**config.mk**
```make
export PLATFORM = ihp-sg13g2
export DESIGN_NAME = dps_uart_rx_os
export DESIGN_NICKNAME = d
export VERILOG_FILES = /design/src/rtl/dps_uart_pkg.sv /design/src/rtl/dps_uart_baud_tick.sv /design/src/rtl/dps_uart_rx_os.sv
export SDC_FILE = /design/constraint.sdc
export NUM_CORES = 1
export LEC_CHECK = 0
export BUFFER_PORTS_ARGS = -buffer_cell sg13g2_buf_4
export CAP_MARGIN = 10
export CORE_MARGIN = 20
export CORE_UTILIZATION = 52
export DETAILED_ROUTE_END_ITERATION = 8
export GPL_ROUTABILITY_DRIVEN = 0
export MAX_ROUTING_LAYER = Metal4
export PLACE_DENSITY = 0.85
export SYNTH_ARGS = -nofsm -noshare
export SYNTH_HDL_FRONTEND = slang
export SYNTH_SLANG_ARGS = --single-unit
```
**constraint.sdc**
```tcl
create_clock -name iCLOCK -period 1.36 [get_ports iCLOCK]
set_input_delay 0.136 -clock iCLOCK [delete_from_list [all_inputs] [get_ports iCLOCK]]
set_output_delay 0.136 -clock iCLOCK [all_outputs]
set_load 0.1 [all_outputs]
```
**src/rtl/dps_uart_pkg.sv**
```systemverilog
// Shared types and constants for the dps_uart receive path.
package dps_uart_pkg;

    typedef enum logic [2:0] {
        IDLE,
        START,
        DATA,
        PARITY,
        STOP,
        WAIT_HIGH
    } rxState_e;

    localparam int OSR       = 16;
    localparam int DATA_BITS = 8;

    localparam logic [3:0] SAMP_A    = 4'd7;
    localparam logic [3:0] SAMP_B    = 4'd8;
    localparam logic [3:0] SAMP_C    = 4'd9;
    localparam logic [3:0] SAMP_LAST = 4'd15;
    localparam logic [2:0] LAST_BIT  = 3'(DATA_BITS - 1);

    function automatic logic majority3(input logic a, input logic b, input logic c);
        return (a & b) | (a & c) | (b & c);
    endfunction

endpackage

```
**src/rtl/dps_uart_baud_tick.sv**
```systemverilog
// Oversample tick generator: one-cycle tick every iDIV+1 clocks, restartable.
module dps_uart_baud_tick #(
    parameter int DIV_W = 16
) (
    input  logic             iCLOCK,
    input  logic             inRESET,
    input  logic [DIV_W-1:0] iDIV,
    input  logic             iRESTART,
    output logic             oTICK
);

    logic [DIV_W-1:0] divCnt;

    assign oTICK = (divCnt == iDIV);

    always_ff @(posedge iCLOCK or negedge inRESET) begin
        if (!inRESET) begin
            divCnt <= '0;
        end else if (iRESTART || oTICK) begin
            divCnt <= '0;
        end else begin
            divCnt <= divCnt + 1'b1;
        end
    end

endmodule

```
**src/rtl/dps_uart_rx_os.sv**
```systemverilog
// 16x-oversampling UART receiver, 8 data bits, majority vote at ticks 7/8/9.
// Define DPS_UART_RX_PARITY_EN to insert a parity bit between data and stop.
module dps_uart_rx_os #(
    parameter int OSR   = dps_uart_pkg::OSR,
    parameter int DIV_W = 16
) (
    input  logic             iCLOCK,
    input  logic             inRESET,
    input  logic [DIV_W-1:0] iBAUD_DIV,
    input  logic             iRX_EN,
    input  logic             iPARITY_ODD,
    input  logic             iUART_RXD,
    output logic             oRX_VALID,
    output logic [7:0]       oRX_DATA,
    output logic             oRX_FRAME_ERR,
    output logic             oRX_BREAK,
    output logic             oRX_PARITY_ERR,
    output logic             oRX_BUSY
);
    import dps_uart_pkg::*;

    logic                   rxdMeta, rxdS;
    logic                   tick, restart;
    rxState_e               state, stateNext;
    logic [$clog2(OSR)-1:0] sampCnt;
    logic [2:0]             bitCnt;
    logic [DATA_BITS-1:0]   shreg;
    logic                   smpA, smpB;
    logic                   bitVal, bitDecided, bitEnd;
    logic                   validQ, frameErrQ, breakQ;
    logic [7:0]             rxDataQ;

    // Synchroniser idles high so reset does not look like a start bit.
    always_ff @(posedge iCLOCK or negedge inRESET) begin
        if (!inRESET) begin
            rxdMeta <= 1'b1;
            rxdS    <= 1'b1;
        end else begin
            rxdMeta <= iUART_RXD;
            rxdS    <= rxdMeta;
        end
    end

    dps_uart_baud_tick #(.DIV_W(DIV_W)) uBaudTick (
        .iCLOCK   (iCLOCK),
        .inRESET  (inRESET),
        .iDIV     (iBAUD_DIV),
        .iRESTART (restart),
        .oTICK    (tick)
    );

    assign bitVal     = majority3(smpA, smpB, rxdS);
    assign bitDecided = tick && (sampCnt == SAMP_C);
    assign bitEnd     = tick && (sampCnt == SAMP_LAST);
    assign restart    = (state == IDLE) && (stateNext == START);

    always_ff @(posedge iCLOCK or negedge inRESET) begin
        if (!inRESET) begin
            state <= IDLE;
        end else begin
            state <= stateNext;
        end
    end

    always_comb begin
        stateNext = state;
        if (!iRX_EN) begin
            stateNext = IDLE;
        end else begin
            case (state)
                IDLE:      if (tick && !rxdS) stateNext = START;
                START: begin
                    // A high majority in the start bit is a glitch, not a frame.
                    if (bitDecided && bitVal) stateNext = IDLE;
                    else if (bitEnd)          stateNext = DATA;
                end
                DATA: begin
                    if (bitEnd && (bitCnt == LAST_BIT)) begin
`ifdef DPS_UART_RX_PARITY_EN
                        stateNext = PARITY;
`else
                        stateNext = STOP;
`endif
                    end
                end
                PARITY:    if (bitEnd) stateNext = STOP;
                STOP:      if (bitDecided) stateNext = bitVal ? IDLE : WAIT_HIGH;
                WAIT_HIGH: if (tick && rxdS) stateNext = IDLE;
                default:   stateNext = IDLE;
            endcase
        end
    end

`ifdef DPS_UART_RX_PARITY_EN
    logic parityBad, parityErrQ;
`else
    logic unusedParityOdd;
    assign unusedParityOdd = iPARITY_ODD;
`endif

    // Flags are single-cycle: cleared every clock, set only with the valid pulse.
    always_ff @(posedge iCLOCK or negedge inRESET) begin
        if (!inRESET) begin
            sampCnt    <= '0;
            bitCnt     <= '0;
            shreg      <= '0;
            smpA       <= 1'b1;
            smpB       <= 1'b1;
            validQ     <= 1'b0;
            frameErrQ  <= 1'b0;
            breakQ     <= 1'b0;
            rxDataQ    <= '0;
`ifdef DPS_UART_RX_PARITY_EN
            parityBad  <= 1'b0;
            parityErrQ <= 1'b0;
`endif
        end else begin
            validQ    <= 1'b0;
            frameErrQ <= 1'b0;
            breakQ    <= 1'b0;
`ifdef DPS_UART_RX_PARITY_EN
            parityErrQ <= 1'b0;
`endif
            if (state == IDLE || !iRX_EN) begin
                sampCnt <= '0;
                bitCnt  <= '0;
            end else if (tick) begin
                sampCnt <= sampCnt + 1'b1;
                if (sampCnt == SAMP_A) smpA <= rxdS;
                if (sampCnt == SAMP_B) smpB <= rxdS;
                if (state == DATA && bitDecided) shreg <= {bitVal, shreg[DATA_BITS-1:1]};
                if (state == DATA && bitEnd)     bitCnt <= bitCnt + 1'b1;
`ifdef DPS_UART_RX_PARITY_EN
                if (state == PARITY && bitDecided)
                    parityBad <= ((^shreg) ^ bitVal) != iPARITY_ODD;
`endif
                if (state == STOP && bitDecided) begin
                    rxDataQ   <= shreg;
                    validQ    <= 1'b1;
                    frameErrQ <= !bitVal;
                    breakQ    <= !bitVal && (shreg == '0);
`ifdef DPS_UART_RX_PARITY_EN
                    parityErrQ <= parityBad;
`endif
                end
            end
        end
    end

    assign oRX_VALID     = validQ;
    assign oRX_DATA      = rxDataQ;
    assign oRX_FRAME_ERR = frameErrQ;
    assign oRX_BREAK     = breakQ;
    assign oRX_BUSY      = (state != IDLE);
`ifdef DPS_UART_RX_PARITY_EN
    assign oRX_PARITY_ERR = parityErrQ;
`else
    assign oRX_PARITY_ERR = 1'b0;
`endif

endmodule

```
# Word level (Yosys, flattened, before mapping)
# Index checks and enable logic that the tools add are counted.
[totals]
regBits = 49
latch_bits = 0
ramBits = 0
mem_bits_ro = 0
input_bits = 21
out_inout_bits = 13
elab_cells = 85
memories = 0
[classes]
addsub = 3
mul = 0
n_div = 0
n_lt_le_gt_ge = 0
eq_ne = 12
n_shift = 0
mux = 25
bitwise = 6
n_reduce_logical = 26
[ops]
columns = ["op", "n"]
rows = [
  ["two-way mux 3 bit", 12],
  ["one-hot mux 3 bit (6 select lines)", 1],
  ["adder 16 x 1 -> 16 bit, second input constant", 1],
  ["== test 16 bit", 1],
  ["two-way mux 16 bit", 1],
  ["== test 4 bit, second input constant", 3],
  ["AND reduction 3 bit", 4],
  ["logical AND 1 bit", 11],
  ["== test 3 bit, second input constant", 3],
  ["two-way mux 1 bit", 9],
  ["zero test 8 bit", 1],
  ["two-way mux 4 bit", 2],
  ["== test 3 x 1 -> 1 bit, second input constant", 2],
  ["== test 3 x 2 -> 1 bit, second input constant", 2],
  ["adder 4 x 1 -> 4 bit, second input constant", 1],
  ["== test 4 x 3 -> 1 bit, second input constant", 1],
  ["nonzero test 2 bit", 2],
  ["adder 3 x 1 -> 3 bit, second input constant", 1],
  ["AND 1 bit", 3],
  ["zero test 1 bit", 3],
  ["zero test 3 bit", 1],
  ["nonzero test 3 bit", 1],
  ["logical OR 1 bit", 2],
  ["bitwise OR 1 bit", 2],
  ["2 further kinds", 2],
]

# Logic depth before layout (Yosys ltp)
# Gate-level depths: netlist of the first run.
[logic_depth]
ltp_word = 11
depth_mapped = 7
ltp_nobuf = 5

# Modules after synthesis
# Synthesis of the first run repeated with hierarchy kept, for this count alone.
[unflattened]
hier_cells = 225
hier_area_um2 = 4410.8
[modules_own_cells]
columns = ["module", "instances", "cells_each", "area_each_um2", "seq_area_each_um2"]
rows = [
  ["dps_uart_rx_os", 1, 129, 2696.2, 1616.6],
  ["dps_uart_baud_tick", 1, 96, 1714.6, 783.8],
]

# Worst setup path after synthesis of the first run
# Ideal clock, no wire load.
[synth_path]
path_kind = "reg2reg"
start = "register state[1]"
end = "register smpA"
setup_time_ps = 118
t_arrival_ps = 1315
t_required_ps = 1242
path_slack_ps = -73
stages_incl_launch_ff = 7
path_cell_list = "dfrbpq_1 > buf_1 > nor3_1 > inv_1 > nand2_1 > or4_1 > mux2_1"
[synth_via]
elab_chain_len = 4
[synth_lines]
columns = ["item", "line_no", "source"]
rows = [
  ["from (decl)", "dps_uart_rx_os.sv:24", "rxState_e state, stateNext;"],
  ["from (signal assigned)", "dps_uart_rx_os.sv:61", "state <= stateNext;"],
  ["zero test 3 bit", "dps_uart_rx_os.sv:124", "if (state == IDLE || !iRX_EN) begin"],
  ["logical OR 1 bit", "dps_uart_rx_os.sv:124", ""],
  ["inverter 1 bit (no source line)", "--", ""],
  ["AND reduction 3 bit (no source line)", "--", ""],
  ["to (signal assigned)", "dps_uart_rx_os.sv:129", "if (sampCnt == SAMP_A) smpA <= rxdS;"],
  ["to (decl)", "dps_uart_rx_os.sv:28", "logic smpA, smpB;"],
]
# No other way between the ends.
# A chain may end at the register's enable or synchronous reset.

# Worst setup path after layout of the first run
[layout_path]
start = "register uBaudTick.divCnt[8]"
end = "register rxDataQ[5] (netlist: oRX_DATA[5])"
[layout_via]
elab_chain_len = 4
[layout_lines]
columns = ["item", "line_no", "source"]
rows = [
  ["from (decl)", "dps_uart_baud_tick.sv:12", "logic [DIV_W-1:0] divCnt;"],
  ["from (signal assigned)", "dps_uart_baud_tick.sv:22", "divCnt <= divCnt + 1'b1;"],
  ["== test 16 bit (*)", "dps_uart_baud_tick.sv:14", "assign oTICK = (divCnt == iDIV);"],
  ["logical AND 1 bit", "dps_uart_rx_os.sv:53", "assign bitDecided = tick && (sampCnt == SAMP_C);"],
  ["logical AND 1 bit", "dps_uart_rx_os.sv:137", "if (state == STOP && bitDecided) begin"],
  ["AND reduction 3 bit (no source line) (*)", "--", ""],
  ["to (signal assigned)", "dps_uart_rx_os.sv:138", "rxDataQ <= shreg;"],
  ["to (decl)", "dps_uart_rx_os.sv:31", "logic [7:0] rxDataQ;"],
]
# Every way passes the cells marked *; elsewhere a longest branch is shown, timed or not.

==> flow_summary_export.csv, run 1 <==
group,metric,value,unit
power,ir_drop,3.36,mV
die,initial_utilization,55.1,%
cts,cts_setup_buffers,0,
logic_synthesis,synth_nets,252,
die,io_pins,34,
sta,maxSlewViolCount,0,
power,leakage,201,nW
placement,post_dp_cell_area,5040,um^2
routing,drc_errors,0,
final_layout,antennaDiodeCount,0,
power,report.power.total,2.81,mW
cts,cts_buffer_depth,2,
die,die_y,132,um
setup_path,worst_ep_arrival_time,1.43,ns
sta,worst_slack,0.0438,ns
routing,dr_total_vias,1790,
global_route,grt_pass1_vias,1919,
run,max-cap-violations,0,
setup_path,crit_type,"flip-flop to flip-flop",
logic_synthesis,avgSynthCellArea,19.0,um^2
logic_synthesis,ys_seq_elements,49,
logic_synthesis,yosysUniqueCellTypes,29,
final_layout,area_growth,20.9,%
logic_synthesis,syn-cell-area,4390,um^2
run_status,status,"finished, final reports clean",
placement,dp_hpwl,5510,um
sta,tns,0,ns
logic_synthesis,yosys_warnings,1,
sta,clock_skew,0.00704,ns
sta,drv_fanout,0,
final_layout,postLayoutCellArea,5310,um^2
global_route,grt_max_degree,9,
sta,finalCriticalPeriod,1.32,ns
sta,tightest_slew,0.298,ns
logic_synthesis,syn_inst,231,
sta,setup_viol_count_final,0,
cts,root_buffer,"buf_4",
routing,wl,6990,um
sta,timing.final.crit_share,96.8,%
final_layout,final_cell_mix,"45 x dfrbpq_1, 42 x buf_4, 24 x nor2_1",
placement,port_buffers,31,
setup_path,end_kind,"flip-flop",
logic_synthesis,ys_seq_area_share,54.7,%
cts,path_clk_slew,0.05,ns
routing,drtPass1Iterations,4,
cts,cts_num_sinks,49,
die,fp-row-count,23,
die,die_area,17400,um^2
die,tap_cells,0,
cts,cts_tree,"done",
placement,place_ws,-0.0484,ns
sta,hold_violations,0,
cts,cts_inserted_buffers,9,
global_route,grt_usage,8.19,%
sta,rsz0062_at_grt,"true",
die,core_area,7970,um^2
die,die_x,132,um
global_route,globalRouteOverflowTotal,0,
routing,first_iter_violations,63,
cts,clk_latency,0.23,ns
sta,relSlewSlack,88.1,%
final_layout,finalNetCount,318,
setup_path,path_max_fanout,8,
global_route,antenna_found_initial,0,
power,power.density,528,nW/um^2
routing,ant_nets,0,
final_layout,final_common_cell,"dfrbpq_1",
routing,via_per_inst,5.93,
global_route,grt_pass1_wl,11500,um
cts,cts_max_level,3,
setup_path,cp.required,1.47,ns
setup_path,crit_path_start_kind,"flip-flop",
hold_path,hold_path_class,"primary input to flip-flop",
routing,wl_per_cell,23.1,um
sta,max_freq,0.760,GHz
final_layout,drive_above_1_share,20.9,%
[stage by stage]
step                util (%)  hold slack, ns  std cells
floorplan                  -           0.184        231
global placement        63.3           0.184        285
detailed placement      63.3           0.188        285
CTS                     65.8         0.00942        301
global route            66.6          0.0779        302
finish                  66.6           0.101        302
[where the power goes]
part           total, mW  internal, mW  switching, mW
Clock              0.573         0.259          0.313
Combinational      0.189        0.0948         0.0947
Sequential          2.04          2.01         0.0291
[path summary, 6_finish.rpt]
kind,from,endpoint,slack [ns],cells after the start
setup / recovery,uBaudTick.divCnt[8],oRX_DATA[5],0.04,7
hold / removal,iRX_EN,state[0],0.10,3
setup reg to reg,uBaudTick.divCnt[8],oRX_DATA[5],0.04,7
hold reg to reg,rxdMeta,rxdS,0.20,0
max in group asynchronous,inRESET,oRX_VALID,0.80,3
min in group asynchronous,inRESET,oRX_DATA[7],0.11,1
[layer usage]
layer   track usage [%]  up-vias  wire length (um)
Metal1                -      975                 -
Metal2             15.8      790              3910
Metal3             8.59       25              2860
Metal4                0        0               216
Metal5                -        -                 0
[logic make-up (layout without fill, tap and decap cells)]
| kind of cell | count (synthesis) | count (layout) | share of synthesized area (%) |
|---|---|---|---|
| simple gates | 84 | 84 | 18.2 |
| flops | 49 | 49 | 54.7 |
| mux | 19 | 19 | 7.85 |
| other cells | 1 | 1 | 0.165 |
| buf+inv | 23 | 94 | 3.47 |
| compound gates | 23 | 23 | 5.08 |
| xor+xnor | 32 | 32 | 10.6 |
[Yosys cell counts (all sizes together)]
library cell / instances / share of area, %
nor4: 9 / 2.2
nor2: 24 / 4.0
inv: 14 / 1.7
nand3: 6 / 1.2
and3: 1 / 0.29
xor2: 22 / 7.3
or3: 4 / 1.2
or4: 3 / 0.99
nand4: 5 / 1.2
nor3: 10 / 2.4
and4: 4 / 1.3
xnor2: 10 / 3.3
nor2b: 1 / 0.21
and2: 3 / 0.62
nand2: 11 / 1.8
mux2: 19 / 7.9
tielo: 1 / 0.17
nand3b: 1 / 0.29
a21o: 2 / 0.58
a221oi: 1 / 0.33
nand2b: 2 / 0.41
a21oi: 8 / 1.7
dfrbpq: 49 / 55
buf: 9 / 1.7
o21ai: 11 / 2.3
a22oi: 1 / 0.25
[layout make-up]
class | instances | area, um^2
clock buffers | 9 | 131
clock inverters | 7 | 38.1
fillers | 372 | 2660
inverters | 14 | 78.0
multi-input cells | 158 | 1890
flip-flops and latches | 49 | 2410
tie cells | 1 | 7.26
repair buffers | 64 | 755
[worst max-delay path, stage by stage (launching register included)]
cell      delay, ns
dfrbpq_2       0.21
xor2_1         0.12
nor4_2         0.17
nand4_1        0.17
buf_4          0.14
nor3_2         0.10
buf_8          0.12
mux2_1         0.16
[registers in the layout, indices dropped and copies added, names as in the netlist, 3 cells and up]
signal / cells
oRX_DATA: 8
bitCnt: 3
sampCnt: 4
uBaudTick.divCnt: 16
shreg: 8
state: 3
[what timing repair did]
item,CTS,global route
resized for setup,4,10
endpoints found under the hold margin,0,1
hold buffers,0,1
setup endpoints to repair,22,26
pin swaps,0,8
Power figures use the tool's default switching activity.
==> run 2, diff against run 1 <==
--- a/config.mk
+++ b/config.mk
@@ -5,14 +5,16 @@
 export SDC_FILE = /design/constraint.sdc
 export NUM_CORES = 1
 export LEC_CHECK = 0
+export ABC_AREA = 1
 export BUFFER_PORTS_ARGS = -buffer_cell sg13g2_buf_4
 export CAP_MARGIN = 10
 export CORE_MARGIN = 20
-export CORE_UTILIZATION = 52
+export CORE_UTILIZATION = 51
 export DETAILED_ROUTE_END_ITERATION = 8
 export GPL_ROUTABILITY_DRIVEN = 0
 export MAX_ROUTING_LAYER = Metal4
-export PLACE_DENSITY = 0.85
+export PLACE_DENSITY = 0.84
 export SYNTH_ARGS = -nofsm -noshare
 export SYNTH_HDL_FRONTEND = slang
+export SYNTH_HIERARCHICAL = 1
 export SYNTH_SLANG_ARGS = --single-unit
==> flow_summary_export.csv, run 2 <==
group,metric,value,unit
run_status,status,"finished with violations",
run_status,violations,"setup timing",
cts,path_clk_slew,0.05,ns
cts,cts_tree,"done",
setup_path,slowest_delay,0.21,ns
global_route,grt_pass1_wl,14100,um
power,power.density,564,nW/um^2
logic_synthesis,avgSynthCellArea,16.2,um^2
global_route,antenna_found_initial,0,
sta,setup_viol_count_final,46,
setup_path,end_kind,"flip-flop",
sta,drv_fanout,0,
setup_path,cp.required,1.47,ns
final_layout,top_register,"uBaudTick/divCnt",
logic_synthesis,synthFlopType,"dfrbpq_1",
sta,maxSlewViolCount,0,
final_layout,finalNetCount,401,
die,die_y,132,um
die,io_pins,34,
setup_path,crit_type,"flip-flop to flip-flop",
placement,port_buffers,31,
cts,cts_buffer_depth,2,
cts,cts_inserted_buffers,9,
setup_path,path_max_fanout,8,
routing,wl_metal3,3550,um
sta,clock_skew,0.00675,ns
sta,rsz0062_at_grt,"true",
routing,wl_metal4,201,um
placement,dp.cells,353,
logic_synthesis,synth_xor_area_share,5.69,%
logic_synthesis,ys_top_cells_by_area,"dfrbpq_1 55%, nand2_1 5.5%, nor2_1 5.2%, xnor2_1 4.7%, nor3_1 4.6%",
final_layout,layoutNonFillerInstCount,385,
final_layout,area_growth,34.1,%
placement,dp_hpwl,6330,um
die,initial_utilization,54.5,%
logic_synthesis,syn-cell-area,4340,um^2
logic_synthesis,synth_most_common_cell,"dfrbpq_1",
logic_synthesis,ys_top_cells_by_count,"49 x dfrbpq_1, 36 x inv_1, 33 x nand2_1",
logic_synthesis,synth_nets,289,
die,die_x,132,um
sta,max_freq,0.523,GHz
global_route,grt_max_degree,9,
logic_synthesis,synth_compound_area_share,6.15,%
cts,clk_latency,0.23,ns
power,report.power.total,3.28,mW
routing,wl_per_cell,22.3,um
logic_synthesis,yosysTopAreaCellShare,55.3,%
final_layout,final_common_cell,"buf_1",
final_layout,final_cell_mix,"55 x buf_1, 44 x dfrbpq_1, 41 x buf_4",
hold_path,hold_path_class,"primary input to asynchronous set/reset pin",
sta,tightest_slew,0.235,ns
setup_path,crit_path_top_delay_cell,"dfrbpq_2",
power,leakage,179,nW
setup_path,worst_ep_arrival_time,2.02,ns
logic_synthesis,synth-simple-area-share,25.9,%
routing,wl,8590,um
cts,cts_max_level,3,
sta,timing.hold.ws,0.113,ns
routing,ant_nets,0,
routing,via_per_inst,5.55,
global_route,globalRouteOverflowTotal,0,
sta,hold_violations,0,
die,tap_cells,0,
die,fp-row-count,23,
global_route,grt_pass1_vias,2270,
logic_synthesis,synth_comb_area_leader,"simple AND/OR/NAND/NOR gates",
die,core_area,7970,um^2
power,ir_drop,16.7,mV
setup_path,path_common_cell,"nor3_2",
cts,cts_num_sinks,49,
logic_synthesis,ys_seq_elements,49,
die,die_area,17500,um^2
cts,root_buffer,"buf_4",
logic_synthesis,muxShareOfSynthArea,0,%
logic_synthesis,ys_seq_area_share,55.3,%
setup_path,crit_path_start_kind,"flip-flop",
final_layout,antennaDiodeCount,0,
sta,relSlewSlack,90.6,%
routing,wl_metal2,4840,um
logic_synthesis,syn_inst,268,
routing,drc_errors,0,
setup_path,path_cells,"xnor2_1 > nand3_1 > nor4_2 > nand3_1 > nor4_2 > nand2_2 > buf_2 > nor3_2 > nand2_2 > nand2_1 > a21oi_2 > nor2_2 > nor3_2 > nor2_2 > inv_4 > buf_8 > nor3_2",
logic_synthesis,yosys_warnings,4,
run,max-cap-violations,0,
final_layout,largest_register_ffs,16,
routing,drtPass1Iterations,4,
sta,worst_slack,-0.551,ns
routing,dr_total_vias,2135,
logic_synthesis,synth_area_leader_cell,"dfrbpq_1",
sta,timing.final.crit_share,140,%
final_layout,drive_above_1_share,32.5,%
routing,first_iter_violations,128,
logic_synthesis,yosysUniqueCellTypes,27,
sta,finalCriticalPeriod,1.91,ns
global_route,grt_usage,9.88,%
-- run 2: changes by cell type after synthesis, moves of 8 or more --
cell	change
mux2_1	-19
nor3_1	+14
nand3_1	+8
inv_1	+22
xor2_1	-19
nand2_1	+22
-- run 2: logic make-up (layout without fill, tap and decap cells) --
family          after synthesis  after routing
xor+xnor                     17             17
buf+inv                      43            160
compound gates               29             29
simple gates                129            129
flops                        49             49
other cells                   1              1
-- run 2: layer usage --
layer	vias up	part of all wire (%)	GRT usage, %
Metal1	1125	-	-
Metal5	-	0	-
Metal3	34	41	10.5
Metal2	976	56	18.9
Metal4	0	2.3	0
-- run 2: final cells by class --
| class | instances | area, um^2 |
|---|---|---|
| Timing Repair Buffer | 105 | 1120 |
| Tie cell | 1 | 7.26 |
| Fill cell | 340 | 2150 |
| Sequential cell | 49 | 2410 |
| Multi-Input combinational cell | 175 | 1870 |
| Clock inverter | 7 | 38.1 |
| Inverter | 39 | 247 |
| Clock buffer | 9 | 131 |
-- run 2: worst max-delay path: cells and delay by family (launching register included) --
kind,cells,cell delay (ns)
compound gates,1,0.04
xor+xnor,1,0.10
buf+inv,3,0.25
flops,1,0.21
simple gates,12,1.20
-- run 2: per-stage QoR --
step | setup TNS [ns] | util [%] | instance area (um^2) | setup slack [ns]
floorplan | -13.23 | - | 4420 | -0.425
global placement | -14.06 | 65.8 | 5240 | -0.452
detailed placement | -16.69 | 65.8 | 5240 | -0.552
CTS | -17.35 | 71.3 | 5680 | -0.485
global route | -26.09 | 73.0 | 5820 | -0.711
finish | -18.70 | 73.0 | 5820 | -0.551
-- run 2: path summary, 6_finish.rpt --
kind,from,end,slack [ns],cells past startpoint
worst max-delay path,uBaudTick/divCnt[10],uBaudTick/divCnt[4],-0.55,17
worst min-delay path,inRESET,uBaudTick/divCnt[5],0.11,1
worst max register to register,uBaudTick/divCnt[10],uBaudTick/divCnt[4],-0.55,17
worst min register to register,rxdMeta,rxdS,0.20,0
max in group asynchronous,inRESET,oRX_DATA[0],0.77,3
min in group iCLOCK,iRX_EN,state[2],0.14,3
-- run 2: where the power goes --
group,switching (mW),internal [mW]
combinational,0.250,0.243
sequential,0.0670,2.14
clock,0.323,0.259
-- run 2: what timing repair did --
item	in CTS	in global routing
setup endpoints to repair	45	47
hold buffers	0	1
hold endpoints to repair	0	1
pin swaps	16	20
setup buffers	15	8
gates resized for setup	37	18
==> run 3, diff against run 2 <==
--- a/config.mk
+++ b/config.mk
@@ -10,10 +10,11 @@
 export CAP_MARGIN = 10
 export CORE_MARGIN = 20
 export CORE_UTILIZATION = 51
+export CTS_CLUSTER_SIZE = 7
 export DETAILED_ROUTE_END_ITERATION = 8
 export GPL_ROUTABILITY_DRIVEN = 0
 export MAX_ROUTING_LAYER = Metal4
-export PLACE_DENSITY = 0.84
+export PLACE_DENSITY = 0.79
 export SYNTH_ARGS = -nofsm -noshare
 export SYNTH_HDL_FRONTEND = slang
 export SYNTH_HIERARCHICAL = 1
==> flow_summary_export.csv, run 3 (synthesis gave the netlist of run 2 again) <==
group,metric,value,unit
global_route,grt_pass1_wl,13200,um
die,fp-row-count,23,
setup_path,path_common_cell,"nand3_1",
final_layout,postLayoutCellArea,5780,um^2
setup_path,r2r_slack,-0.58,ns
routing,wl,8270,um
final_layout,final_cell_mix,"53 x buf_1, 44 x dfrbpq_1, 43 x buf_4",
die,die_x,132,um
final_layout,area_growth,33.1,%
global_route,grt_max_degree,9,
sta,timing.hold.ws,0.0860,ns
sta,rsz0062_at_grt,"true",
setup_path,end_kind,"flip-flop",
routing,wl_per_cell,21.6,um
sta,drv_fanout,0,
final_layout,layoutNonFillerInstCount,382,
sta,hold_violations,0,
setup_path,path_max_fanout,4,
routing,drc_errors,0,
sta,tightest_slew,0.290,ns
run_status,violations,"setup timing",
global_route,globalRouteOverflowTotal,0,
setup_path,path_cells,"xnor2_1 > nand3_1 > nor4_2 > nand3_1 > nor4_2 > nand3_1 > nor2b_1 > nand2_2 > nand3_1 > nand2_1 > nor2_2 > nor3_2 > nor2_2 > inv_2 > buf_2 > nor3_2",
global_route,grt_usage,9.47,%
cts,cts_tree,"done",
run,max-cap-violations,0,
setup_path,crit_path_top_delay_cell,"nor4_2",
sta,timing.final.crit_share,143,%
power,power.density,567,nW/um^2
sta,clock_skew,0.00617,ns
setup_path,slowest_delay,0.22,ns
final_layout,antennaDiodeCount,0,
setup_path,cp.required,1.46,ns
final_layout,finalNetCount,398,
die,die_y,132,um
final_layout,largest_register_ffs,16,
cts,root_buffer,"buf_4",
sta,setup_viol_count_final,45,
placement,post_dp_cell_area,5270,um^2
routing,drtPass1Iterations,4,
placement,port_buffers,31,
sta,worst_slack,-0.584,ns
routing,via_per_inst,5.52,
final_layout,nFillCells,379,
final_layout,final_common_cell,"buf_1",
global_route,grt_pass1_vias,2162,
cts,cts_num_sinks,49,
cts,cts_max_level,3,
routing,first_iter_violations,128,
die,io_pins,34,
setup_path,crit_type,"flip-flop to flip-flop",
final_layout,drive_above_1_share,32.2,%
die,tap_cells,0,
cts,cts_inserted_buffers,9,
sta,maxSlewViolCount,0,
power,ir_drop,5.31,mV
die,die_area,17500,um^2
setup_path,cpLargestDelayFamily,"simple AND/OR/NAND/NOR gates",
routing,ant_nets,0,
setup_path,worst_ep_arrival_time,2.05,ns
sta,relSlewSlack,88.4,%
setup_path,cp_num_buf_inv,2,
cts,path_clk_slew,0.05,ns
placement,dp_hpwl,6000,um
hold_path,hold_path_class,"primary input to flip-flop",
cts,clk_latency,0.23,ns
setup_path,crit_path_start_kind,"flip-flop",
routing,dr_total_vias,2110,
sta,finalCriticalPeriod,1.94,ns
run_status,status,"finished with violations",
cts,cts_buffer_depth,2,
power,leakage,174,nW
die,core_area,7970,um^2
final_layout,top_register,"uBaudTick/divCnt",
placement,dp.cells,354,
die,initial_utilization,54.5,%
sta,max_freq,0.514,GHz
global_route,antenna_found_initial,0,
[run 3: cell type report]
type,count,area [um^2],share of cell area [%]
multi-input combinational,175,1850,32.1
tie,1,7.26,0.126
sequential,49,2410,41.7
timing repair buffer,102,1090,18.9
inverter,39,241,4.18
clock buffer,9,131,2.26
clock inverter,7,38.1,0.660
[run 3: what timing repair did]
action | 4_1_cts | 5_1_grt
hold buffers | 0 | 1
setup buffers | 21 | 6
endpoints found under the hold margin | 0 | 1
pin swaps | 7 | 14
endpoints found under the setup margin | 45 | 47
gates resized for setup | 22 | 23
[run 3: worst paths after layout]
check | from | endpoint | cells past startpoint
setup / recovery | uBaudTick/divCnt[10] | uBaudTick/divCnt[2] | 16
hold / removal | iRX_EN | oRX_FRAME_ERR | 3
setup reg to reg | uBaudTick/divCnt[10] | uBaudTick/divCnt[2] | 16
hold reg to reg | rxdMeta | rxdS | 0
max in group asynchronous | inRESET | oRX_DATA[4] | 3
min in group asynchronous | inRESET | oRX_DATA[1] | 1
[run 3: layer usage]
metal	vias to the layer above	wire length, um	part of all wire, %	track usage [%]
Metal3	52	3440	42	10.4
Metal2	935	4530	55	17.5
Metal1	1123	-	-	-
Metal5	-	0	0	-
Metal4	0	292	3.5	0.135
[run 3: worst register-to-register path, stage delays in order (launching register included)]
cell      delay [ns]
dfrbpq_2        0.20
xnor2_1         0.09
nand3_1         0.10
nor4_2          0.14
nand3_1         0.13
nor4_2          0.22
nand3_1         0.15
nor2b_1         0.11
nand2_2         0.09
nand3_1         0.09
nand2_1         0.08
nor2_2          0.07
nor3_2          0.04
nor2_2          0.07
inv_2           0.06
buf_2           0.10
nor3_2          0.07
[run 3: through the flow]
| step | total power, mW | worst slack (ns) | setup TNS [ns] | utilization [%] |
|---|---|---|---|---|
| 4_1_cts | 3.24 | -0.399 | -13.98 | 71.4 |
| 3_3_place_gp | 2.63 | -0.365 | -11.71 | 66.1 |
| 6_report | 3.27 | -0.584 | -20.84 | 72.5 |
| 3_5_place_dp | 2.65 | -0.456 | -13.30 | 66.1 |
| 2_1_floorplan | 2.46 | -0.425 | -13.23 | - |
| 5_1_grt | 3.41 | -0.711 | -27.21 | 72.5 |
[run 3: power breakdown]
| group | internal, mW | total (mW) | switching (mW) |
|---|---|---|---|
| combinational | 0.250 | 0.493 | 0.243 |
| clock | 0.259 | 0.574 | 0.315 |
| sequential | 2.14 | 2.21 | 0.0639 |
| total | 2.65 | 3.27 | 0.621 |
